Note: the PDK is modified. The flow below ran on ASAP7 with modified .lib files, in which the cells' delays, pin capacitances and power were randomly rescaled. The results are therefore not those of the original ASAP7. The other PDK files (.lef, .gds, wire RC) are unchanged.

**src/rtl/ex_mdu.sv**
```systemverilog
// ---------------------------------------------------------------------------
// ex_mdu : iterative RV32M multiply/divide unit for the execute stage.
//
// One operation is accepted per start pulse while idle. Multiplies use an
// unsigned shift-add over operand magnitudes; divides use restoring division
// over magnitudes. Both retire STEP_BITS bits per CALC cycle, and the FIX
// state applies sign correction and registers the result. Divide-by-zero and
// signed overflow skip CALC and go straight to FIX.
//
// Ports:
//   clk, rst         clock (rising edge), asynchronous active-high reset
//   start_i          operation request, sampled only while idle
//   op_i             funct3: MUL MULH MULHSU MULHU DIV DIVU REM REMU
//   src1_i, src2_i   rs1 / rs2 operands
//   w_reg_addr_i     destination register
//   flush_i          abort the operation in flight
//   busy_o           high whenever the unit is not idle
//   done_o           one-cycle result-valid pulse
//   w_reg_enable_o   done_o qualified by a non-zero destination
//   w_reg_addr_o     destination of the last result
//   w_reg_data_o     last result
// ---------------------------------------------------------------------------
module ex_mdu #(
    parameter int DATA_WIDTH     = 32,
    parameter int STEP_BITS      = 1,
    parameter int REG_ADDR_WIDTH = 5
) (
    input  logic                      clk,
    input  logic                      rst,
    input  logic                      start_i,
    input  logic [2:0]                op_i,
    input  logic [DATA_WIDTH-1:0]     src1_i,
    input  logic [DATA_WIDTH-1:0]     src2_i,
    input  logic [REG_ADDR_WIDTH-1:0] w_reg_addr_i,
    input  logic                      flush_i,
    output logic                      busy_o,
    output logic                      done_o,
    output logic                      w_reg_enable_o,
    output logic [REG_ADDR_WIDTH-1:0] w_reg_addr_o,
    output logic [DATA_WIDTH-1:0]     w_reg_data_o
);

    localparam int W     = DATA_WIDTH;
    localparam int S     = STEP_BITS;
    localparam int N     = W / S;
    localparam int CNT_W = (N > 1) ? $clog2(N) : 1;

    localparam logic [CNT_W-1:0] CNT_INIT = CNT_W'(N - 1);
    localparam logic [W-1:0]     MOST_NEG = {1'b1, {(W-1){1'b0}}};

    localparam logic [1:0] S_IDLE = 2'd0;
    localparam logic [1:0] S_CALC = 2'd1;
    localparam logic [1:0] S_FIX  = 2'd2;

    logic [1:0]                state_q, state_d;
    logic [CNT_W-1:0]          cnt_q, cnt_d;
    logic [2:0]                op_q, op_d;
    logic                      neg_q, neg_d;
    logic                      remNeg_q, remNeg_d;
    logic                      special_q, special_d;
    logic [W-1:0]              hi_q, hi_d;
    logic [W-1:0]              lo_q, lo_d;
    logic [W-1:0]              b_q, b_d;
    logic [REG_ADDR_WIDTH-1:0] rd_q, rd_d;
    logic                      done_q, done_d;
    logic [REG_ADDR_WIDTH-1:0] addr_q, addr_d;
    logic [W-1:0]              data_q, data_d;

    // Operand decode used only on the accepting edge
    logic         s1Signed, s2Signed, src1Neg, src2Neg;
    logic         divZero, overflow;
    logic [W-1:0] abs1, abs2, specialRes;

    always_comb begin
        s1Signed   = op_i[2] ? ~op_i[0] : (op_i[1:0] != 2'b11);
        s2Signed   = op_i[2] ? ~op_i[0] : ~op_i[1];
        src1Neg    = s1Signed & src1_i[W-1];
        src2Neg    = s2Signed & src2_i[W-1];
        abs1       = src1Neg ? -src1_i : src1_i;
        abs2       = src2Neg ? -src2_i : src2_i;
        divZero    = op_i[2] & (src2_i == '0);
        overflow   = op_i[2] & ~op_i[0] & (src1_i == MOST_NEG) & (src2_i == '1);
        // Divide by zero: quotient all-ones, remainder = dividend.
        // Overflow: quotient = most-negative (== src1), remainder = 0.
        if (divZero)
            specialRes = op_i[1] ? src1_i : '1;
        else
            specialRes = op_i[1] ? '0 : src1_i;
    end

    // One CALC step of both algorithms; the op decides which one is kept.
    // hi/lo hold the partial product, or remainder/dividend-shifting-to-quotient.
    logic [W+S-1:0] mulPart, mulAcc;
    logic [2*W-1:0] mulShift;
    logic [W:0]     divTrial;
    logic [W-1:0]   divRem, divQuo;

    always_comb begin
        mulPart  = {{S{1'b0}}, b_q} * {{W{1'b0}}, lo_q[S-1:0]};
        mulAcc   = {{S{1'b0}}, hi_q} + mulPart;
        mulShift = (2*W)'({mulAcc, lo_q} >> S);

        divRem   = hi_q;
        divQuo   = lo_q;
        divTrial = '0;
        for (int i = 0; i < S; i++) begin
            divTrial = {divRem, divQuo[W-1]};
            divQuo   = {divQuo[W-2:0], 1'b0};
            if (divTrial >= {1'b0, b_q}) begin
                divTrial  = divTrial - {1'b0, b_q};
                divQuo[0] = 1'b1;
            end
            divRem = divTrial[W-1:0];
        end
    end

    // Sign correction and result selection for FIX
    logic [2*W-1:0] prodFix;
    logic [W-1:0]   mulRes, quoRes, remRes, fixRes;

    always_comb begin
        prodFix = neg_q ? -{hi_q, lo_q} : {hi_q, lo_q};
        mulRes  = (op_q[1:0] == 2'b00) ? prodFix[W-1:0] : prodFix[2*W-1:W];
        quoRes  = neg_q ? -lo_q : lo_q;
        remRes  = remNeg_q ? -hi_q : hi_q;
        if (special_q)
            fixRes = lo_q;
        else if (op_q[2])
            fixRes = op_q[1] ? remRes : quoRes;
        else
            fixRes = mulRes;
    end

    // Next-state logic: accept in IDLE, iterate in CALC, publish in FIX
    always_comb begin
        state_d   = state_q;
        cnt_d     = cnt_q;
        op_d      = op_q;
        neg_d     = neg_q;
        remNeg_d  = remNeg_q;
        special_d = special_q;
        hi_d      = hi_q;
        lo_d      = lo_q;
        b_d       = b_q;
        rd_d      = rd_q;
        done_d    = 1'b0;
        addr_d    = addr_q;
        data_d    = data_q;

        case (state_q)
            S_IDLE: begin
                if (start_i && !flush_i) begin
                    op_d     = op_i;
                    rd_d     = w_reg_addr_i;
                    neg_d    = src1Neg ^ src2Neg;
                    remNeg_d = src1Neg;
                    hi_d     = '0;
                    b_d      = abs2;
                    cnt_d    = CNT_INIT;
                    if (divZero || overflow) begin
                        special_d = 1'b1;
                        lo_d      = specialRes;
                        state_d   = S_FIX;
                    end else begin
                        special_d = 1'b0;
                        lo_d      = abs1;
                        state_d   = S_CALC;
                    end
                end
            end
            S_CALC: begin
                if (flush_i) begin
                    state_d = S_IDLE;
                end else begin
                    hi_d = op_q[2] ? divRem : mulShift[2*W-1:W];
                    lo_d = op_q[2] ? divQuo : mulShift[W-1:0];
                    if (cnt_q == '0)
                        state_d = S_FIX;
                    else
                        cnt_d = cnt_q - 1'b1;
                end
            end
            S_FIX: begin
                state_d = S_IDLE;
                if (!flush_i) begin
                    data_d = fixRes;
                    addr_d = rd_q;
                    done_d = 1'b1;
                end
            end
            default: state_d = S_IDLE;
        endcase
    end

    always_ff @(posedge clk or posedge rst) begin
        if (rst) begin
            state_q   <= S_IDLE;
            cnt_q     <= '0;
            op_q      <= '0;
            neg_q     <= 1'b0;
            remNeg_q  <= 1'b0;
            special_q <= 1'b0;
            hi_q      <= '0;
            lo_q      <= '0;
            b_q       <= '0;
            rd_q      <= '0;
            done_q    <= 1'b0;
            addr_q    <= '0;
            data_q    <= '0;
        end else begin
            state_q   <= state_d;
            cnt_q     <= cnt_d;
            op_q      <= op_d;
            neg_q     <= neg_d;
            remNeg_q  <= remNeg_d;
            special_q <= special_d;
            hi_q      <= hi_d;
            lo_q      <= lo_d;
            b_q       <= b_d;
            rd_q      <= rd_d;
            done_q    <= done_d;
            addr_q    <= addr_d;
            data_q    <= data_d;
        end
    end

    assign busy_o         = (state_q != S_IDLE);
    assign done_o         = done_q;
    assign w_reg_enable_o = done_q & (addr_q != '0);
    assign w_reg_addr_o   = addr_q;
    assign w_reg_data_o   = data_q;

endmodule

```
**config.mk**
```make
export PLATFORM = asap7
export DESIGN_NAME = ex_mdu
export DESIGN_NICKNAME = d
export VERILOG_FILES = /design/src/rtl/ex_mdu.sv
export SDC_FILE = /design/constraint.sdc
export NUM_CORES = 1
export LEC_CHECK = 0
export BC_NLDM_LIB_FILES = /design/modified/asap7sc7p5t_AO_RVT_FF_nldm_211120.lib /design/modified/asap7sc7p5t_INVBUF_RVT_FF_nldm_220122.lib /design/modified/asap7sc7p5t_OA_RVT_FF_nldm_211120.lib /design/modified/asap7sc7p5t_SIMPLE_RVT_FF_nldm_211120.lib /design/modified/asap7sc7p5t_SEQ_RVT_FF_nldm_220123.lib
export BUFFER_PORTS_ARGS = -buffer_cell BUFx2_ASAP7_75t_R
export CAP_MARGIN = 10
export CORE_ASPECT_RATIO = 0.5
export CORE_MARGIN = 2.5
export CORE_UTILIZATION = 50
export CORNER = BC
export DETAILED_ROUTE_END_ITERATION = 10
export GPL_TIMING_DRIVEN = 1
export PLACE_DENSITY = 0.66
export RECOVER_POWER = 25
export SETUP_SLACK_MARGIN = 30.0
export SYNTH_ARGS = -nofsm -noshare
export SYNTH_HDL_FRONTEND = slang
export SYNTH_SLANG_ARGS = --single-unit
```
**constraint.sdc**
```tcl
# times in ps, capacitances in fF
create_clock -name clk -period 740 [get_ports clk]
set_input_delay 148 -clock clk [delete_from_list [all_inputs] [get_ports clk]]
set_output_delay 148 -clock clk [all_outputs]
set_load 2 [all_outputs]
```
**asap7_excerpts/config.mk**
```make
# Excerpt of asap7/config.mk
# The design's config.mk overrides what is set with ?=.
export DONT_USE_CELLS          = *x1p*_ASAP7* *xp*_ASAP7*
export DONT_USE_CELLS          += SDF* ICG*
export MIN_ROUTING_LAYER       ?= M2
export MIN_CLK_ROUTING_LAYER   ?= M4
export MAX_ROUTING_LAYER       ?= M7
```
**asap7_excerpts/tech.lef**
```lef
# Excerpt of asap7/lef/asap7_tech_1x_201209.lef
LAYER M2
  TYPE ROUTING ;
  DIRECTION HORIZONTAL ;
  WIDTH 0.018 ;
  PITCH 0.045 0.036 ;
END M2
LAYER M3
  TYPE ROUTING ;
  DIRECTION VERTICAL ;
  PITCH 0.036 ;
  WIDTH 0.018 ;
END M3
LAYER M4
  TYPE ROUTING ;
  DIRECTION HORIZONTAL ;
  PITCH 0.048 ;
  WIDTH 0.024 ;
END M4
LAYER M5
  TYPE ROUTING ;
  DIRECTION VERTICAL ;
  PITCH 0.048 ;
  WIDTH 0.024 ;
END M5
LAYER M6
  TYPE ROUTING ;
  DIRECTION HORIZONTAL ;
  PITCH 0.064 ;
  WIDTH 0.032 ;
END M6
LAYER M7
  TYPE ROUTING ;
  DIRECTION VERTICAL ;
  PITCH 0.064 ;
  WIDTH 0.032 ;
  TYPE ROUTING ;
  DIRECTION VERTICAL ;
END M7
# Excerpt of asap7/lef/asap7sc7p5t_28_R_1x_220121a.lef
SITE asap7sc7p5t
  CLASS CORE ;
  SIZE 0.054 BY 0.270 ;
END asap7sc7p5t
```
**asap7_excerpts/setRC.tcl**
```tcl
# Excerpt of asap7/setRC.tcl
# Resistance in kohm and capacitance in fF, per um of wire. Final timing uses extracted values instead.
set_layer_rc -layer M2 -resistance 4.62311E-02 -capacitance 1.84542E-01
set_layer_rc -layer M3 -resistance 3.63251E-02 -capacitance 1.53955E-01
set_layer_rc -layer M4 -resistance 2.03083E-02 -capacitance 1.89434E-01
set_layer_rc -layer M5 -resistance 1.93005E-02 -capacitance 1.71593E-01
set_layer_rc -layer M6 -resistance 1.18619E-02 -capacitance 1.76146E-01
set_layer_rc -layer M7 -resistance 1.25311E-02 -capacitance 1.47030E-01
set_wire_rc -signal -resistance 3.23151E-02 -capacitance 1.73323E-01
set_wire_rc -clock -resistance 5.13971E-02 -capacitance 1.44549E-01
```
**asap7_excerpts/modified/cells.lib**
```liberty
/* Modified .lib (not the original ASAP7 values) */
/* An excerpt, not the whole library; the values are the modified ones that the flow read. Cells:
   for some kinds of gate, the type with the most total area after synthesis of the first run. Some
   cells of the worst setup path after synthesis of the first run are included. Delay tables are
   given for some arcs of that path, cut to the rows and columns near its slews and loads. Of an
   arc's conditions, only those that set its delay on the path are kept. The other tables are
   samples, cut to their first index points. Units and nominal conditions, the same in each file,
   are given once. Everything else is left out. */
/* /design/modified/asap7sc7p5t_AO_RVT_FF_nldm_211120.lib (modified) */
library (asap7sc7p5t_AO_RVT_FF_nldm_211120) {
  delay_model : table_lookup;
  capacitive_load_unit (1,ff);
  leakage_power_unit : "1pW";
  time_unit : "1ps";
  voltage_unit : "1V";
  input_threshold_pct_fall : 50;
  input_threshold_pct_rise : 50;
  nom_voltage : 0.77;
  output_threshold_pct_fall : 50;
  output_threshold_pct_rise : 50;
  slew_lower_threshold_pct_fall : 10;
  slew_lower_threshold_pct_rise : 10;
  slew_upper_threshold_pct_fall : 90;
  slew_upper_threshold_pct_rise : 90;
  lu_table_template (delay_template_7x7_x1) {
    variable_1 : input_net_transition;
    variable_2 : total_output_net_capacitance;
  }
  power_lut_template (power_template_7x7_x1) {
    variable_1 : input_transition_time;
    variable_2 : total_output_net_capacitance;
  }
  cell (AO21x1_ASAP7_75t_R) {
    area : 0.08748;
    leakage_power () {
      value : 106.62;
    }
    pin (Y) {
      direction : output;
      function : "(A1 * A2) + (B)";
      max_capacitance : 46.08;
      internal_power () {
        related_pin : "B";
        when : "(!A1 * !A2)";
        rise_power (power_template_7x7_x1) {
          index_1 ("5, 10, 20");
          index_2 ("0.72, 1.44");
          values ( \
            "0.125809, 0.131727", \
            "0.119768, 0.124638", \
            "0.116231, 0.120646" \
          );
        }
      }
    }
    pin (A1) {
      direction : input;
      capacitance : 0.533207;
      rise_capacitance : 0.533207;
      fall_capacitance : 0.525973;
    }
    pin (A2) {
      direction : input;
      capacitance : 0.545389;
      rise_capacitance : 0.545389;
      fall_capacitance : 0.545241;
    }
    pin (B) {
      direction : input;
      capacitance : 0.545638;
      rise_capacitance : 0.539063;
      fall_capacitance : 0.545638;
    }
  }
  cell (AOI211x1_ASAP7_75t_R) {
    area : 0.17496;
    pin (Y) {
      direction : output;
      function : "(!A1 * !B * !C) + (!A2 * !B * !C)";
      max_capacitance : 46.08;
      timing () {
        related_pin : "C";
        timing_sense : negative_unate;
        timing_type : combinational;
        when : "(!A1 * A2 * !B)";
        cell_rise (delay_template_7x7_x1) {
          index_1 ("5, 10, 20, 40");
          index_2 ("0.72, 1.44");
          values ( \
            "7.07558, 9.40499", \
            "8.1483, 10.4912", \
            "10.1628, 12.8595", \
            "12.8067, 16.2189" \
          );
        }
      }
    }
    pin (A1) {
      direction : input;
      capacitance : 0.787562;
      rise_capacitance : 0.780106;
      fall_capacitance : 0.787562;
    }
    pin (A2) {
      direction : input;
      capacitance : 0.85742;
      rise_capacitance : 0.843821;
      fall_capacitance : 0.85742;
    }
    pin (B) {
      direction : input;
      capacitance : 0.838563;
      rise_capacitance : 0.824535;
      fall_capacitance : 0.838563;
    }
    pin (C) {
      direction : input;
      capacitance : 0.911325;
      rise_capacitance : 0.911325;
      fall_capacitance : 0.909906;
    }
  }
}
/* /design/modified/asap7sc7p5t_INVBUF_RVT_FF_nldm_220122.lib (modified) */
library (asap7sc7p5t_INVBUF_RVT_FF_nldm_211120) {
  lu_table_template (delay_template_7x7_x1) {
    variable_1 : input_net_transition;
    variable_2 : total_output_net_capacitance;
  }
  cell (BUFx2_ASAP7_75t_R) {
    area : 0.0729;
    leakage_power () {
      value : 128.728;
    }
    pin (Y) {
      direction : output;
      function : "A";
      max_capacitance : 92.16;
      timing () {
        related_pin : "A";
        timing_sense : positive_unate;
        timing_type : combinational;
        cell_fall (delay_template_7x7_x1) {
          index_1 ("5, 10");
          index_2 ("1.44, 2.88, 5.76");
          values ( \
            "10.4482, 12.1723, 15.1484", \
            "11.7257, 13.4512, 16.4044" \
          );
        }
      }
    }
    pin (A) {
      direction : input;
      capacitance : 0.444322;
      rise_capacitance : 0.444322;
      fall_capacitance : 0.444064;
    }
  }
  cell (INVx1_ASAP7_75t_R) {
    area : 0.04374;
    leakage_power () {
      value : 40.4441;
    }
    pin (Y) {
      direction : output;
      function : "!A";
      max_capacitance : 46.08;
      timing () {
        related_pin : "A";
        timing_sense : negative_unate;
        timing_type : combinational;
        cell_rise (delay_template_7x7_x1) {
          index_1 ("5, 10, 20");
          index_2 ("0.72, 1.44");
          values ( \
            "6.53804, 9.02404", \
            "8.3986, 11.141", \
            "11.0317, 14.6743" \
          );
        }
      }
    }
    pin (A) {
      direction : input;
      capacitance : 0.512787;
      rise_capacitance : 0.512759;
      fall_capacitance : 0.512787;
    }
  }
}
/* /design/modified/asap7sc7p5t_OA_RVT_FF_nldm_211120.lib (modified) */
library (asap7sc7p5t_OA_RVT_FF_nldm_211120) {
  lu_table_template (delay_template_7x7_x1) {
    variable_1 : input_net_transition;
    variable_2 : total_output_net_capacitance;
  }
  cell (OA211x2_ASAP7_75t_R) {
    area : 0.11664;
    pin (Y) {
      direction : output;
      function : "(A1 * B * C) + (A2 * B * C)";
      max_capacitance : 92.16;
      timing () {
        related_pin : "C";
        timing_sense : positive_unate;
        timing_type : combinational;
        when : "(A1 * A2 * B)";
        cell_fall (delay_template_7x7_x1) {
          index_1 ("10, 20");
          index_2 ("1.44, 2.88");
          values ( \
            "29.244, 32.2201", \
            "32.5903, 35.5714" \
          );
        }
      }
    }
    pin (A1) {
      direction : input;
      capacitance : 0.541166;
      rise_capacitance : 0.536639;
      fall_capacitance : 0.541166;
    }
    pin (A2) {
      direction : input;
      capacitance : 0.570419;
      rise_capacitance : 0.570067;
      fall_capacitance : 0.570419;
    }
    pin (B) {
      direction : input;
      capacitance : 0.437017;
      rise_capacitance : 0.437017;
      fall_capacitance : 0.430291;
    }
    pin (C) {
      direction : input;
      capacitance : 0.447261;
      rise_capacitance : 0.447261;
      fall_capacitance : 0.439142;
    }
  }
  cell (OA21x2_ASAP7_75t_R) {
    area : 0.10206;
    leakage_power () {
      value : 261.649;
    }
    pin (Y) {
      direction : output;
      function : "(A1 * B) + (A2 * B)";
      max_capacitance : 92.16;
    }
    pin (A1) {
      direction : input;
      capacitance : 0.618357;
      rise_capacitance : 0.61012;
      fall_capacitance : 0.618357;
    }
    pin (A2) {
      direction : input;
      capacitance : 0.64849;
      rise_capacitance : 0.64849;
      fall_capacitance : 0.648421;
    }
    pin (B) {
      direction : input;
      capacitance : 0.636321;
      rise_capacitance : 0.636321;
      fall_capacitance : 0.629252;
    }
  }
}
/* /design/modified/asap7sc7p5t_SIMPLE_RVT_FF_nldm_211120.lib (modified) */
library (asap7sc7p5t_SIMPLE_RVT_FF_nldm_250407) {
  lu_table_template (delay_template_7x7) {
    variable_1 : input_net_transition;
    variable_2 : total_output_net_capacitance;
  }
  power_lut_template (power_template_7x7) {
    variable_1 : input_transition_time;
    variable_2 : total_output_net_capacitance;
  }
  cell (AND2x2_ASAP7_75t_R) {
    area : 0.08748;
    cell_leakage_power : 143.482;
    leakage_power () {
      value : 143.482;
    }
    pin (Y) {
      direction : output;
      function : "(A * B)";
      max_capacitance : 92.16;
      timing () {
        related_pin : "B";
        timing_sense : positive_unate;
        timing_type : combinational;
        cell_fall (delay_template_7x7) {
          index_1 ("10, 20, 40");
          index_2 ("2.88, 5.76");
          values ( \
            "13.8956, 16.8783", \
            "16.3782, 19.374", \
            "20.2399, 23.3113" \
          );
        }
      }
    }
    pin (A) {
      direction : input;
      capacitance : 0.565527;
      rise_capacitance : 0.565527;
      fall_capacitance : 0.554236;
    }
    pin (B) {
      direction : input;
      capacitance : 0.577011;
      rise_capacitance : 0.576139;
      fall_capacitance : 0.577011;
    }
  }
  cell (MAJx2_ASAP7_75t_R) {
    area : 0.13122;
    cell_leakage_power : 186.66;
    leakage_power () {
      value : 186.66;
    }
    pin (Y) {
      direction : output;
      function : "(A * B) + (A * C) + (B * C)";
      max_capacitance : 92.16;
      timing () {
        related_pin : "A";
        timing_sense : positive_unate;
        timing_type : combinational;
        cell_rise (delay_template_7x7) {
          index_1 ("5, 10");
          index_2 ("1.44, 2.88, 5.76");
          values ( \
            "16.4109, 18.9499, 23.2933", \
            "17.8372, 20.3722, 24.7051" \
          );
        }
      }
    }
    pin (A) {
      direction : input;
      capacitance : 0.501668;
      rise_capacitance : 0.501668;
      fall_capacitance : 0.501435;
    }
    pin (B) {
      direction : input;
      capacitance : 0.950532;
      rise_capacitance : 0.942134;
      fall_capacitance : 0.950532;
    }
    pin (C) {
      direction : input;
      capacitance : 0.818566;
      rise_capacitance : 0.816628;
      fall_capacitance : 0.818566;
    }
  }
  cell (NAND2x1_ASAP7_75t_R) {
    area : 0.08748;
    cell_leakage_power : 108.804;
    leakage_power () {
      value : 108.804;
    }
    pin (Y) {
      direction : output;
      function : "(!A) + (!B)";
      max_capacitance : 46.08;
      timing () {
        related_pin : "B";
        timing_sense : negative_unate;
        timing_type : combinational;
        cell_fall (delay_template_7x7) {
          index_1 ("10, 20, 40");
          index_2 ("0.72, 1.44, 2.88");
          values ( \
            "7.89254, 10.2195, 14.0543", \
            "9.55862, 12.6475, 17.5562", \
            "11.4476, 15.5929, 22.0859" \
          );
        }
      }
    }
    pin (A) {
      direction : input;
      capacitance : 0.809235;
      rise_capacitance : 0.809235;
      fall_capacitance : 0.783983;
    }
    pin (B) {
      direction : input;
      capacitance : 0.810412;
      rise_capacitance : 0.809205;
      fall_capacitance : 0.810412;
    }
  }
  cell (NOR2x1_ASAP7_75t_R) {
    area : 0.08748;
    cell_leakage_power : 56.4237;
    leakage_power () {
      value : 56.4237;
    }
    pin (Y) {
      direction : output;
      function : "(!A * !B)";
      max_capacitance : 46.08;
    }
    pin (A) {
      direction : input;
      capacitance : 0.784397;
      rise_capacitance : 0.75798;
      fall_capacitance : 0.784397;
    }
    pin (B) {
      direction : input;
      capacitance : 0.795017;
      rise_capacitance : 0.795017;
      fall_capacitance : 0.793606;
    }
  }
  cell (NOR3x2_ASAP7_75t_R) {
    area : 0.2916;
    pin (Y) {
      direction : output;
      function : "(!A * !B * !C)";
      max_capacitance : 92.16;
      timing () {
        related_pin : "C";
        timing_sense : negative_unate;
        timing_type : combinational;
        cell_rise (delay_template_7x7) {
          index_1 ("10, 20");
          index_2 ("1.44, 2.88");
          values ( \
            "13.5447, 16.2284", \
            "15.5808, 18.5263" \
          );
        }
      }
    }
    pin (A) {
      direction : input;
      capacitance : 2.08834;
      rise_capacitance : 2.08834;
      fall_capacitance : 2.08076;
    }
    pin (B) {
      direction : input;
      capacitance : 2.04152;
      rise_capacitance : 1.97013;
      fall_capacitance : 2.04152;
    }
    pin (C) {
      direction : input;
      capacitance : 1.89495;
      rise_capacitance : 1.81794;
      fall_capacitance : 1.89495;
    }
  }
  cell (OR3x1_ASAP7_75t_R) {
    area : 0.08748;
    cell_leakage_power : 125.228;
    leakage_power () {
      value : 125.228;
    }
    pin (Y) {
      direction : output;
      function : "(A) + (B) + (C)";
      max_capacitance : 46.08;
    }
    pin (A) {
      direction : input;
      capacitance : 0.575252;
      rise_capacitance : 0.575252;
      fall_capacitance : 0.574171;
    }
    pin (B) {
      direction : input;
      capacitance : 0.539605;
      rise_capacitance : 0.529285;
      fall_capacitance : 0.539605;
    }
    pin (C) {
      direction : input;
      capacitance : 0.568716;
      rise_capacitance : 0.557183;
      fall_capacitance : 0.568716;
    }
  }
  cell (OR5x1_ASAP7_75t_R) {
    area : 0.11664;
    pin (Y) {
      direction : output;
      function : "(A) + (B) + (C) + (D) + (E)";
      max_capacitance : 46.08;
      timing () {
        related_pin : "C";
        timing_sense : positive_unate;
        timing_type : combinational;
        cell_fall (delay_template_7x7) {
          index_1 ("10, 20");
          index_2 ("0.72, 1.44, 2.88, 5.76");
          values ( \
            "21.7824, 24.039, 27.6967, 33.7283", \
            "23.0566, 25.3112, 28.9672, 34.9998" \
          );
        }
      }
    }
    pin (A) {
      direction : input;
      capacitance : 0.499259;
      rise_capacitance : 0.499259;
      fall_capacitance : 0.497584;
    }
    pin (B) {
      direction : input;
      capacitance : 0.459781;
      rise_capacitance : 0.449754;
      fall_capacitance : 0.459781;
    }
    pin (C) {
      direction : input;
      capacitance : 0.458017;
      rise_capacitance : 0.447504;
      fall_capacitance : 0.458017;
    }
    pin (D) {
      direction : input;
      capacitance : 0.458374;
      rise_capacitance : 0.447044;
      fall_capacitance : 0.458374;
    }
    pin (E) {
      direction : input;
      capacitance : 0.494251;
      rise_capacitance : 0.4822;
      fall_capacitance : 0.494251;
    }
  }
  cell (TIEHIx1_ASAP7_75t_R) {
    area : 0.04374;
    cell_leakage_power : 2.2313;
    leakage_power () {
      value : 2.2313;
    }
    pin (H) {
      direction : output;
      function : "1";
    }
  }
  cell (XNOR2x2_ASAP7_75t_R) {
    area : 0.16038;
    cell_leakage_power : 223.829;
    leakage_power () {
      value : 223.829;
    }
    pin (Y) {
      direction : output;
      function : "(A * B) + (!A * !B)";
      max_capacitance : 92.16;
      timing () {
        related_pin : "A";
        timing_sense : non_unate;
        timing_type : combinational;
        cell_rise (delay_template_7x7) {
          index_1 ("5, 10, 20");
          index_2 ("1.44, 2.88, 5.76");
          values ( \
            "20.9427, 23.2327, 27.3442", \
            "22.1096, 24.4051, 28.5125", \
            "24.152, 26.4446, 30.5626" \
          );
        }
      }
      internal_power () {
        related_pin : "B";
        rise_power (power_template_7x7) {
          index_1 ("5, 10");
          index_2 ("1.44, 2.88");
          values ( \
            "2.11408, 2.14744", \
            "2.09388, 2.12525" \
          );
        }
      }
    }
    pin (A) {
      direction : input;
      capacitance : 0.735923;
      rise_capacitance : 0.731564;
      fall_capacitance : 0.735923;
    }
    pin (B) {
      direction : input;
      capacitance : 0.689751;
      rise_capacitance : 0.689751;
      fall_capacitance : 0.624388;
    }
  }
}
/* /design/modified/asap7sc7p5t_SEQ_RVT_FF_nldm_220123.lib (modified) */
library (asap7sc7p5t_SEQ_RVT_FF_nldm_220123) {
  lu_table_template (delay_template_7x7) {
    variable_1 : input_net_transition;
    variable_2 : total_output_net_capacitance;
  }
  power_lut_template (passive_power_template_7x1) {
    variable_1 : input_transition_time;
  }
  cell (DFFASRHQNx1_ASAP7_75t_R) {
    area : 0.37908;
    leakage_power () {
      value : 335.581;
    }
    pin (QN) {
      direction : output;
      function : "IQN";
      max_capacitance : 46.08;
      timing () {
        related_pin : "CLK";
        timing_sense : non_unate;
        timing_type : rising_edge;
        cell_rise (delay_template_7x7) {
          index_1 ("5, 10, 20");
          index_2 ("0.72, 1.44");
          values ( \
            "40.6383, 44.5234", \
            "42.3049, 46.2011", \
            "45.2835, 49.1801" \
          );
        }
      }
    }
    pin (CLK) {
      direction : input;
      capacitance : 0.417616;
      rise_capacitance : 0.417616;
      fall_capacitance : 0.417455;
      internal_power () {
        when : "(!D * !RESETN * !SETN * !QN)";
        rise_power (passive_power_template_7x1) {
          index_1 ("5, 10, 20");
          values ( \
            "0.444885, 0.438448, 0.432213" \
          );
        }
      }
    }
    pin (D) {
      direction : input;
      capacitance : 0.517446;
      rise_capacitance : 0.517446;
      fall_capacitance : 0.515024;
    }
    pin (RESETN) {
      direction : input;
      capacitance : 0.666414;
      rise_capacitance : 0.666414;
      fall_capacitance : 0.664251;
    }
    pin (SETN) {
      direction : input;
      capacitance : 0.966502;
      rise_capacitance : 0.964551;
      fall_capacitance : 0.966502;
    }
    ff (IQN,IQNN) {
      clear : "!SETN";
      clocked_on : "CLK";
      next_state : "!D";
      preset : "!RESETN";
    }
  }
}
```
The following results are with the modified .lib, not the original.
==> Word level (Yosys, flattened, before mapping) <==
Cells that the tools add are included.
{ "op_classes": {"n_lt_le_gt_ge": 1, "bitwise": 11, "muxes": 37, "eq_ne": 9, "reduce_logical": 15, "n_mul": 1, "add_sub_neg": 8} }
{ "op_table": {"columns": ["op", "count"], "rows": [
  ["$mux W32", 19],
  ["$neg A32 Y32", 4],
  ["$pmux W32 S2", 2],
  ["$eq A32 B32 Y1 const B", 2],
  ["$mux W64", 1],
  ["$neg A64 Y64", 1],
  ["$add A32 B33 Y33", 1],
  ["$ge A33 B32 Y1", 1],
  ["$mul A32 B1 Y33", 1],
  ["$logic_not A32 Y1", 1],
  ["$sub A32 B32 Y32", 1],
  ["$mux W5", 3],
  ["$pmux W5 S2", 1],
  ["$mux W2", 4],
  ["$ne A2 B2 Y1 const B", 4],
  ["$and A1 B1 Y1", 7],
  ["$mux W1", 6],
  ["$reduce_and A2 Y1", 3],
  ["$logic_not A5 Y1", 1],
  ["$reduce_bool A5 Y1", 1],
  ["$sub A5 B1 Y5 const B", 1],
  ["$logic_not A2 Y1", 2],
  ["$pmux W2 S2", 1],
  ["$reduce_and A4 Y1", 1],
  ["10 further kinds", 13]
]} }
{ "word_totals": {"word_cells": 95, "regBits": 152, "out_inout_bits": 40, "in_bits": 76} }

==> Logic depth before layout (Yosys ltp) <==
Gate-level depths: netlist of the first run.
{ "depth": {"ltp_word": 8, "mapped_depth": 19} }

==> Worst setup path after synthesis of the first run <==
No wires, ideal clock.
{ "synth_timing": {"kind": "input to register", "startpoint": "input src2_i[0]", "endpoint": "register lo_q[4]", "slack_ps": 349.3, "path_stages": 12, "setup_time_ps": 16.5, "t_arrival_ps": 374.3, "path_cell_list": "BUFx3 OR5x1 OR4x1 OR5x1 OR5x1 BUFx2 NOR3x2 BUFx2 NAND2x1 AND2x2 OA211x2 AOI211x1"} }
{ "synth_via": {"elab_chain_len": 6} }
{ "synth_rtl": {"columns": ["item", "line_no", "text"], "rows": [
  ["from (decl)", "33", "input logic [DATA_WIDTH-1:0] src2_i,"],
  ["$logic_not A32 Y1 or $eq A32 B32 Y1 (tied branches)", "81, 82", null],
  ["$and A1 B1 Y1 (on tied branches)", "81, 82", null],
  ["$mux W32 or $logic_or A1 B1 Y1 (tied branches)", "85, 160", null],
  ["$mux W32 *", "160", "if (divZero || overflow) begin"],
  ["$mux W32 *", "152", "if (start_i && !flush_i) begin"],
  ["$pmux W32 S2 *", "150", "case (state_q)"],
  ["to (signal assigned)", "218", "lo_q <= lo_d;"],
  ["to (decl)", "62", "logic [W-1:0] lo_q, lo_d;"]
]} }
Mark *: on every way between the ends. The rest lies on a longest branch, timed or not. The select of a mux whose other input is x is not followed.
A chain may end at the register's enable or synchronous reset.

==> Worst setup path in the final report of the first run <==
{ "layout_timing": {"startpoint": "register hi_q[11]", "endpoint": "register hi_q[25]"} }
{ "layout_via": {"elab_chain_len": 5} }
{ "layout_rtl": {"columns": ["item", "line_no", "text"], "rows": [
  ["from (decl)", "61", "logic [W-1:0] hi_q, hi_d;"],
  ["from (signal assigned)", "217", "hi_q <= hi_d;"],
  ["$sub A32 B32 Y32 or $ge A33 B32 Y1 (tied branches)", "110, 109", null],
  ["$mux W32", "109", "if (divTrial >= {1'b0, b_q}) begin"],
  ["$mux W32 *", "175", "hi_d = op_q[2] ? divRem : mulShift[2*W-1:W];"],
  ["$mux W32 *", "172", "if (flush_i) begin"],
  ["$pmux W32 S2 *", "150", null]
]} }
Marks and branches as above.

==> Use of the excerpt's cells after synthesis of the first run <==
{ "synth_cell_usage": {"columns": ["lib_cell", "count", "total_area_um2"], "rows": [
  ["DFFASRHQNx1", 152, 57.620],
  ["XNOR2x2", 202, 32.397],
  ["AO21x1", 264, 23.095],
  ["OA21x2", 161, 16.432],
  ["BUFx2", 209, 15.236],
  ["NAND2x1", 160, 13.997],
  ["AND2x2", 154, 13.472],
  ["OA211x2", 84, 9.798],
  ["OR3x1", 86, 7.523],
  ["NOR2x1", 84, 7.348],
  ["INVx1", 145, 6.342],
  ["MAJx2", 38, 4.986],
  ["AOI211x1", 16, 2.799],
  ["OR5x1", 10, 1.166],
  ["NOR3x2", 2, 0.583],
  ["TIEHIx1", 1, 0.044],
  ["other types (31)", 615, 71.442],
  ["all cells", 2383, 284.281]
]} }

==> Worst setup path after synthesis of the first run, arc by arc <==
No wires, ideal clock.
{ "synth_path_start": {"kind": "input to register", "input_arrival_ps": 148.0} }
{ "synth_path_arcs": {"columns": ["lib_cell", "pins", "edges", "input_slew_ps", "fanout", "load_cap_fF", "arc_delay_ps", "t_out_ps"], "rows": [
  ["BUFx3", "A -> Y", "fall -> fall", 0.0, 7, 4.57, 10.7, 158.7],
  ["OR5x1", "A -> Y", "fall -> fall", 8.5, 4, 2.37, 22.7, 181.5],
  ["OR4x1", "D -> Y", "fall -> fall", 14.2, 5, 2.82, 24.3, 205.8],
  ["OR5x1", "C -> Y", "fall -> fall", 14.5, 6, 3.88, 30.4, 236.2],
  ["OR5x1", "C -> Y", "fall -> fall", 19.4, 1, 0.44, 22.1, 258.3],
  ["BUFx2", "A -> Y", "fall -> fall", 7.0, 5, 5.21, 15.1, 273.4],
  ["NOR3x2", "C -> Y", "fall -> rise", 12.5, 4, 2.85, 16.7, 290.1],
  ["BUFx2", "A -> Y", "rise -> rise", 21.8, 10, 5.36, 18.1, 308.3],
  ["NAND2x1", "B -> Y", "rise -> fall", 14.9, 3, 1.68, 12.1, 320.4],
  ["AND2x2", "B -> Y", "fall -> fall", 15.9, 9, 4.91, 17.5, 337.9],
  ["OA211x2", "C -> Y", "fall -> fall", 12.2, 1, 0.91, 28.9, 366.7],
  ["AOI211x1", "C -> Y", "fall -> rise", 10.1, 1, 0.52, 7.5, 374.3]
]} }
{ "synth_capture": {"t_arrival_ps": 374.3, "required_time_ps": 723.5, "slack_ps": 349.3} }

The following results are with the modified .lib, not the original.
==> impl_metrics.tcl, run 1 <==
set metrics [dict create \
    track_usage_pct 11.2 \
    htreeDepth 4 \
    postSynthCellCount 2383 \
    preCtsSetupSlack_ps 198 \
    ys_ff_latch 152 \
    vdd_drop_max_mv 4.87 \
    drive_gt1_share_pct 39.0 \
    cts_made_buffers 17 \
    drc 0 \
    period_share_pct 68.8 \
    viasPerCell 9.02 \
    crit_required_ps 776 \
    yosysSeqAreaShare_pct 20.3 \
    p_switching_w 0.00147 \
    p_per_area_mw_per_mm2 14500 \
    drv_slew 77 \
    initial_core_util_pct 51.3 \
    combPwrFrac_pct 67.7 \
    place_congestion 0.620 \
    first_global_vias 20000 \
    synth_area_um2 284 \
    slowest_delay_ps 109 \
    rrSetupSlack_ps 231 \
    dieArea_um2 846 \
    nNetsFinal 2543 \
    synthTopCellsByArea "DFFASRHQNx1, XNOR2x2, AO21x1, OA21x2, BUFx2" \
    syn_avg_cell_area_um2 0.119 \
    cts.clk_slew.worst_paths_ps 8 \
    synth_top_area_share_pct 20.3 \
    max_freq_mhz 1970 \
    clock_skew_ps 10.0 \
    fin_tns_setup_ps 0 \
    r2r_start "hi_q[11]" \
    critPathKind "reg -> reg" \
    start_kind "register" \
    wl_per_cell_um 3.14 \
    place_hpwl_um 6110 \
    overflow 0 \
    finalSetupViolCount 0 \
    p_clk_share_pct 10.5 \
    crit_path_end_kind "register" \
    totalPowerFinal_w 0.00431 \
    crit_start "hi_q[11]" \
    drt-initial-drc-count 542 \
    drt-total-wl_um 8270 \
    drtPass1Iterations 4 \
    dp.cells 2599 \
    hold_path.class "reg -> reg" \
    rsz0062_at_grt "false" \
    antennaDiodeCount 0 \
    instances_no_fill 2631 \
    via_count 23700 \
    ys.flop_type "DFFASRHQNx1" \
    violations "max-capacitance violations, max-slew violations" \
    setup_ws_ps 231 \
    dieWidth_um 38.7 \
    finalHoldViolCount 0 \
    rows 61 \
    cts_tree "done" \
    worst-slew-pin-transition_ps 558 \
    final_common_cell "AO21x1" \
    final_cell_mix "AO21x1, XNOR2x2, OA21x2" \
    grt_pass1_wl_um 12000 \
    clock_path_buffers 2 \
    path_max_fanout 23 \
    yosysTopAreaCell "DFFASRHQNx1" \
    cts_resized 0 \
    area_growth_pct 4.85 \
    async_flop_share_pct 100 \
    synth.distinct_cells 47 \
    yosys_warnings 1 \
    ctsHoldBuffers 0 \
    cts.sinks 152 \
    clk_latency_ps 49 \
    p_leak_nw 306 \
    reg2regPathDepth 10 \
    min_path_cells 1 \
    grt_start_max_net_pins 92 \
    cts-root-buf "BUFx8" \
    core-area_um2 554 \
    p_int_w 0.00284 \
    status "complete, but fails checks" \
    num_io_pins 116 \
    portBuffers 115 \
    fin_crit_ps 509 \
    p_seq_share_pct 21.8 \
    p_sw_share_pct 34.1 \
    arrival_ps 544 \
    critical-path-slowest-cell "NAND2x1" \
    hold_path_startpoint "w_reg_data_o[14]" \
    max_slew_margin_pct -74.3 \
    antenna_left 0 \
    fillers 3218 \
    die_h_um 21.9 \
    postCtsSetupRepairBufs 0 \
    drv_cap 1 \
    crit_chain "INVx1 > AO22x1 > AO32x1 > AO221x1 > AOI221x1 > AO21x1 > NAND2x1 > OA21x2 > XNOR2x2 > AO222x2" \
]
## through the flow
| stage | instance area, um^2 | util [%] | hold WS, ps |
|---|---|---|---|
| floorplan | 291 | - | 37.6 |
| global placement | 289 | 52.2 | 39.2 |
| detailed placement | 289 | 52.2 | 39.7 |
| CTS | 298 | 53.8 | 39.9 |
| global route | 298 | 53.8 | 40.9 |
| finish | 298 | 53.8 | 39.2 |
## worst paths after layout
check / to
min: w_reg_data_o[14]
min reg2reg: w_reg_data_o[14]
max reg2reg: hi_q[25]
min in group asynchronous: w_reg_data_o[4]
max: hi_q[25]
max in group asynchronous: b_q[12]
## logic make-up after synthesis
logic type,Yosys count,synth area share [%]
AO/OA/AOI/OAI,758,29.3
other,1,0.0154
adder cells (fa/ha/maj),40,1.90
XOR/XNOR,258,14.6
AND/OR/NAND/NOR,812,26.1
flip-flops,152,20.3
buffers and inverters,362,7.84
## power groups by stage
stage,Combinational (W),Clock (W),Sequential (W)
final,0.00292,0.000452,0.000941
after global routing,0.00299,0.000465,0.000950
after CTS,0.00289,0.000455,0.000930
after detailed placement,0.00288,0,0.000936
after global placement,0.00287,0,0.000935
after floorplan,0.00282,0,0.000708
## critical path, delay by kind of cell (launching register included)
family,cells,cell delay [ps]
AOI/OAI and AO/OA,7,196
and+or+nand+nor,1,109
buffers and inverters,1,64
xor gates and xnor gates,1,25
DFF,1,87
## synthesized netlist by cell type, types with 19 or more instances
cell type,instances
AO21x1,264
BUFx2,209
XNOR2x2,202
OA21x2,161
NAND2x1,160
AND2x2,154
DFFASRHQNx1,152
INVx1,145
AND3x1,141
OR3x1,86
NOR2x1,84
OA211x2,84
OR2x2,75
AOI21x1,59
XOR2x2,55
AND4x1,52
OAI21x1,52
MAJx2,38
AO32x1,33
AO221x1,26
AND5x1,19
## cell type report
cell class                      instances  area, um^2  share of cell area [%]
Sequential cell                       152        57.6                    19.3
Tie cell                              152        6.65                    2.23
Multi-Input combinational cell       1868         204                    68.6
Tap cell                              153        4.46                    1.50
Timing Repair Buffer                  128        9.55                    3.20
Clock buffer                           22        7.13                    2.39
Inverter                              146        6.42                    2.15
Clock inverter                         10        1.91                   0.641
## state kept, by name, indices dropped and copies added, names as in the netlist
name          cells
done_o            1
w_reg_addr_o      5
w_reg_data_o     32
b_q              32
cnt_q             5
hi_q             32
remNeg_q          1
neg_q             1
lo_q             32
special_q         1
op_q              3
state_q           2
rd_q              5
## per-layer routing
| layer | global-route usage, % | share of wire, % | routed length, um |
|---|---|---|---|
| M2 | 28.0 | 40 | 3270 |
| M3 | 21.4 | 46 | 3790 |
| M4 | 3.01 | 12 | 983 |
| M5 | 2.15 | 2.6 | 215 |
| M6 | 0 | 0 | 0 |
| M7 | 0.0596 | 0.048 | 4 |
Power figures use the tool's default switching activity.
==> inputs of run 2 (changes only) <==
--- a/config.mk
+++ b/config.mk
@@ -5,6 +5,7 @@
 export SDC_FILE = /design/constraint.sdc
 export NUM_CORES = 1
 export LEC_CHECK = 0
+export ABC_AREA = 1
 export BC_NLDM_LIB_FILES = /design/modified/asap7sc7p5t_AO_RVT_FF_nldm_211120.lib /design/modified/asap7sc7p5t_INVBUF_RVT_FF_nldm_220122.lib /design/modified/asap7sc7p5t_OA_RVT_FF_nldm_211120.lib /design/modified/asap7sc7p5t_SIMPLE_RVT_FF_nldm_211120.lib /design/modified/asap7sc7p5t_SEQ_RVT_FF_nldm_220123.lib
 export BUFFER_PORTS_ARGS = -buffer_cell BUFx2_ASAP7_75t_R
 export CAP_MARGIN = 10
==> constraint.sdc (replaced) <==
# times in ps, capacitances in fF
create_clock -name clk -period 500 [get_ports clk]
set_input_delay 100 -clock clk [delete_from_list [all_inputs] [get_ports clk]]
set_output_delay 100 -clock clk [all_outputs]
set_load 2 [all_outputs]
The following results are with the modified .lib, not the original.
==> run 2 against run 1 <==
The run ends with max-slew violations unresolved. Synthesized area increased by 13%. Via count increased by 11%. Fmax increased by 44%. Die area increased by 11%. Register-to-register slack got worse by 86 ps. Highest routed layer is now M6.
==> impl_metrics.tcl, run 2 <==
set metrics [dict create \
    status "complete, but fails checks" \
    violations "max-slew violations" \
    cts.clk_slew.worst_paths_ps 9 \
    drc 0 \
    portBuffers 115 \
    p_leak_nw 318 \
    p_per_area_mw_per_mm2 23800 \
    cts.sinks 152 \
    seq_area_um2 57.6 \
    worst-slew-pin-transition_ps 336 \
    final_cell_mix "AOI21x1, AO21x1, AND2x2" \
    antenna_left 0 \
    dpl-instance-area_um2 325 \
    cts_tree "done" \
    hold_path_startpoint "w_reg_data_o[6]" \
    ctsHoldBuffers 0 \
    yosys_warnings 1 \
    postCtsSetupRepairBufs 0 \
    final_common_cell "AOI21x1" \
    totalPowerFinal_w 0.00793 \
    grt_util_m3_pct 20.7 \
    clock_path_buffers 2 \
    drv_cap 0 \
    dieArea_um2 937 \
    fin_crit_ps 355 \
    max_freq_mhz 2820 \
    cts_made_buffers 17 \
    place_hpwl_um 7170 \
    synthTopCellsByArea "DFFASRHQNx1, AOI21x1, AO21x1, AND2x2, NAND2x1" \
    critical-path-slowest-cell "DFFASRHQNx1" \
    cts-root-buf "BUFx8" \
    crit_path_end_kind "register" \
    first_global_vias 22400 \
    max_slew_margin_pct -5.06 \
    drt-total-wl_um 9050 \
    syn_avg_cell_area_um2 0.112 \
    grtUsagem2_pct 28.0 \
    synth_area_um2 321 \
    async_flop_share_pct 100 \
    overflow 0 \
    finalHoldViolCount 0 \
    rows 65 \
    period_share_pct 70.9 \
    core-area_um2 628 \
    min_path_cells 1 \
    hold_path.class "reg -> reg" \
    rrSetupSlack_ps 145 \
    reg2regPathDepth 14 \
    drtPass1Iterations 4 \
    finalSetupViolCount 0 \
    antennaDiodeCount 0 \
    min_to "w_reg_data_o[6]" \
    synth.distinct_cells 54 \
    yosysSeqAreaShare_pct 17.9 \
    grtUsagem4_pct 4.40 \
    ys.flop_type "DFFASRHQNx1" \
    path_max_fanout 21 \
    crit_top_cell "AOI21x1" \
    place_congestion 0.643 \
    cts_resized 0 \
    fillers 3557 \
    area_growth_pct 3.57 \
    stdcell_area_um2 333 \
    wl_per_cell_um 2.86 \
    multiInputGateArea_um2 230 \
    drt-initial-drc-count 477 \
    clk_latency_ps 50 \
    track_usage_pct 11.3 \
    nNetsFinal 3066 \
    vdd_drop_max_mv 6.83 \
    r2r_end "hi_q[28]" \
    drive_gt1_share_pct 28.9 \
    die_h_um 22.9 \
    fin_tns_setup_ps 0 \
    postSynthCellCount 2878 \
    ys_ff_latch 152 \
    crit_required_ps 532 \
    synth_most_common_cell "AOI21x1" \
    drv_slew 36 \
    num_io_pins 116 \
    via_count 26300 \
    viasPerCell 8.30 \
    slowest_delay_ps 85 \
    clock_skew_ps 10.5 \
    yosysTopAreaCell "DFFASRHQNx1" \
    dieWidth_um 40.9 \
    rsz0062_at_grt "false" \
    synthTopCellsByCount "AOI21x1, AO21x1, AND2x2" \
    grt_pass1_wl_um 13300 \
    r2r_start "hi_q[4]" \
    crit_chain "INVx1 > AND2x2 > INVx1 > AOI21x1 > AOI21x1 > INVx1 > AOI21x1 > OAI21x1 > AOI21x1 > BUFx3 > OR2x2 > OAI21x1 > AOI21x1 > OR2x2" \
    synth_top_area_share_pct 17.9 \
    htreeDepth 4 \
    arrival_ps 387 \
    grt_busiest_layer "M2" \
    start_kind "register" \
    critPathKind "reg -> reg" \
    initial_core_util_pct 51.2 \
    grt_start_max_net_pins 95 \
]
-- run 2: cell count changes after synthesis, moves of 36 or more --
cell and delta:
INVx1 +136, MAJx2 -37, NOR2x1 +61, OA21x2 -69
XOR2x2 +53, AND4x1 -36, BUFx2 -82, XNOR2x2 -158
AND2x2 +139, AOI21x1 +286, OA211x2 -83, OAI21x1 +108
AO21x1 +62, NAND2x1 +61
-- run 2: cell families after synthesis --
family | Yosys count | synth area share (%)
simple gates | 1051 | 29.8
compound gates | 983 | 33.0
buf+inv | 517 | 10.4
xor+xnor | 171 | 8.62
flops | 152 | 17.9
fa+ha+maj | 3 | 0.168
other cells | 1 | 0.0136
-- run 2: worst max path at each step --
stage	slack (ps)	from	end
floorplan	102	rst	b_q[0]
global placement	155	op_i[1]	b_q[11]
detailed placement	151	op_i[1]	b_q[11]
CTS	146	hi_q[0]	hi_q[28]
global route	132	hi_q[0]	hi_q[28]
finish	145	hi_q[4]	hi_q[28]
-- run 2: per-stage QoR --
step	hold slack (ps)	instances	utilization (%)	setup slack (ps)
6_report	40.3	3164	53.0	145
5_1_grt	42.0	3164	53.0	132
4_1_cts	40.2	3164	53.0	146
3_5_place_dp	40.2	3132	51.7	151
3_3_place_gp	39.7	3132	51.7	155
2_1_floorplan	38.0	3029	-	102
-- run 2: final cells by class --
class	instances	area share (%)
tie	152	2.00
tap	163	1.43
multi-input combinational	2208	69.2
timing repair buffer	147	3.40
sequential	152	17.3
clock inverter	12	0.565
clock buffer	20	1.88
inverter	310	4.26
-- run 2: metal layers --
layer | wire length, um | vias to the layer above
M7 | 0 | -
M4 | 1270 | 154
M3 | 4060 | 1903
M6 | 1 | 0
M1 | - | 9580
M2 | 3520 | 14600
M5 | 198 | 2
-- run 2: critical path, delay by kind of cell, from the launching register on --
| kind | cells | cell delay (ps) |
|---|---|---|
| AOI/OAI and AO/OA | 7 | 105 |
| DFF | 1 | 85 |
| buffers and inverters | 4 | 82 |
| and+or+nand+nor | 3 | 48 |
-- run 2: power breakdown --
group	total (W)	internal [W]	leakage (nW)	switching [W]
logic	0.00584	0.00313	277	0.00271
clock network	0.000617	0.000409	10.7	0.000208
registers	0.00147	0.00102	31.0	0.000450
total	0.00793	0.00456	318	0.00337
==> inputs of run 3 (changes only) <==
==> constraint.sdc (replaced) <==
# times in ps, capacitances in fF
create_clock -name clk -period 370 [get_ports clk]
set_input_delay 74 -clock clk [delete_from_list [all_inputs] [get_ports clk]]
set_output_delay 74 -clock clk [all_outputs]
set_load 2 [all_outputs]
The following results are with the modified .lib, not the original.
==> run 3 against run 2 <==
The run still ends with max-slew violations unresolved. Sequential share of layout area shrank 0.16 points. Cell count grew 1.3%. Combinational power grew 39%. Non-clock buffer count grew 41. Wire length grew 1.9%. Clock power grew 33%. Fmax grew 10%. Sequential power grew 27%. Clock skew shrank 4.4 ps. Largest power group unchanged.
==> impl_metrics.tcl, run 3 (same netlist as run 2, synthesis figures left out) <==
set metrics [dict create \
    cts.clk_slew.worst_paths_ps 8 \
    place_congestion 0.626 \
    drive_gt1_share_pct 29.9 \
    core-area_um2 628 \
    nNetsFinal 3107 \
    place_hpwl_um 7390 \
    fin_tns_setup_ps 0 \
    crit_required_ps 396 \
    stdcell_area_um2 336 \
    p_int_w 0.00621 \
    cts.sinks 152 \
    path_max_fanout 19 \
    start_kind "register" \
    grtUsagem4_pct 3.91 \
    grt_busiest_layer "M2" \
    fin_crit_ps 322 \
    clock_skew_ps 6.10 \
    seq_area_um2 57.6 \
    totalPowerFinal_w 0.0108 \
    grt_pass1_wl_um 13400 \
    status "complete, but fails checks" \
    crit_path_end_kind "register" \
    dieWidth_um 40.9 \
    cts_tree "done" \
    clock_path_buffers 2 \
    drt-initial-drc-count 525 \
    p_per_area_mw_per_mm2 32100 \
    hold_path.class "in -> reg" \
    drv_slew 46 \
    drv_cap 0 \
    portBuffers 115 \
    postCtsSetupRepairBufs 0 \
    timing.hold.ws_ps 33.7 \
    antenna_left 0 \
    worst-slew-pin-transition_ps 329 \
    p_sw_share_pct 42.4 \
    arrival_ps 348 \
    dpl-instance-area_um2 328 \
    period_share_pct 87.0 \
    num_io_pins 116 \
    wl_per_cell_um 2.88 \
    p_seq_share_pct 17.2 \
    p_clk_share_pct 7.6 \
    drc 0 \
    viasPerCell 8.33 \
    rsz0062_at_grt "false" \
    grt_util_m3_pct 21.2 \
    rows 65 \
    area_growth_pct 4.50 \
    p_leak_nw 323 \
    violations "max-slew violations" \
    max_slew_margin_pct -2.69 \
    htreeDepth 4 \
    multiInputGateArea_um2 230 \
    antennaDiodeCount 0 \
    die_h_um 22.9 \
    track_usage_pct 11.5 \
    finalHoldViolCount 0 \
    cts_resized 0 \
    ctsHoldBuffers 0 \
    finalSetupViolCount 0 \
    grt_start_max_net_pins 92 \
    clk_latency_ps 46 \
    final_common_cell "AOI21x1" \
    overflow 0 \
    first_global_vias 22600 \
    dieArea_um2 937 \
    max_freq_mhz 3110 \
    combPwrFrac_pct 75.2 \
    fillers 3492 \
    cts-root-buf "BUFx8" \
    drt-total-wl_um 9220 \
    via_count 26700 \
    critPathKind "reg -> reg" \
    fin_util_pct 53.5 \
    p_switching_w 0.00458 \
    grtUsagem2_pct 28.9 \
    final_cell_mix "AOI21x1, AO21x1, AND2x2" \
    drtPass1Iterations 4 \
    cts_made_buffers 17 \
    initial_core_util_pct 51.2 \
    vdd_drop_max_mv 9.31 \
]
## run 3: cell count changes in the layout (fill, tap and decap cells not counted), sizes merged
| cell | previous run | this run |
|---|---|---|
| BUF | 167 | 209 |
| CKINVDC | 3 | 1 |
| INV | 319 | 320 |
## run 3: cell type report
| type | count | area share [%] |
|---|---|---|
| tie | 152 | 1.98 |
| clock inverter | 11 | 0.365 |
| clock buffer | 21 | 1.90 |
| inverter | 310 | 4.22 |
| timing repair buffer | 188 | 4.43 |
| tap | 163 | 1.41 |
| multi-input combinational | 2208 | 68.5 |
| sequential | 152 | 17.2 |
## run 3: layer usage
metal	wire [um]	vias to the layer above
M1	-	9662
M4	1310	160
M2	3580	14700
M5	201	4
M6	1	0
M3	4130	2144
M7	0	-
## run 3: final timing paths
path | to | slack, ps | depth (start not counted) | from
min in group asynchronous | rd_q[4] | 101 | 2 | rst
setup reg to reg | hi_q[16] | 48 | 12 | hi_q[13]
setup / recovery | hi_q[16] | 48 | 12 | hi_q[13]
hold reg to reg | w_reg_data_o[15] | 39 | 1 | w_reg_data_o[15]
max in group asynchronous | b_q[20] | 121 | 3 | rst
hold / removal | rd_q[2] | 34 | 2 | w_reg_addr_i[2]
## run 3: power by group through the flow
stage          registers [W]  logic, W  clock network [W]
4_1_cts              0.00185   0.00803           0.000825
5_1_grt              0.00187   0.00839           0.000841
3_5_place_dp         0.00186   0.00800                  0
3_3_place_gp         0.00186   0.00796                  0
2_1_floorplan        0.00150   0.00762                  0
6_report             0.00186   0.00811           0.000818
## run 3: critical path, stage by stage (launching register included)
cell	delay, ps
DFFASRHQNx1	76
INVx2	33
NAND2x1	26
AOI21x1	12
AOI21x1	11
OAI21x1	13
AOI21x1	10
OAI21x1	13
AOI21x1	48
BUFx3	26
AND2x4	12
AOI211x1	6
OAI21x1	12
## run 3: through the flow
stage | std cells | worst slack [ps]
after floorplan | 3029 | 129
after global placement | 3173 | 50.2
after detailed placement | 3173 | 45.9
after CTS | 3205 | 59.7
after global routing | 3205 | 41.2
final | 3205 | 48.1
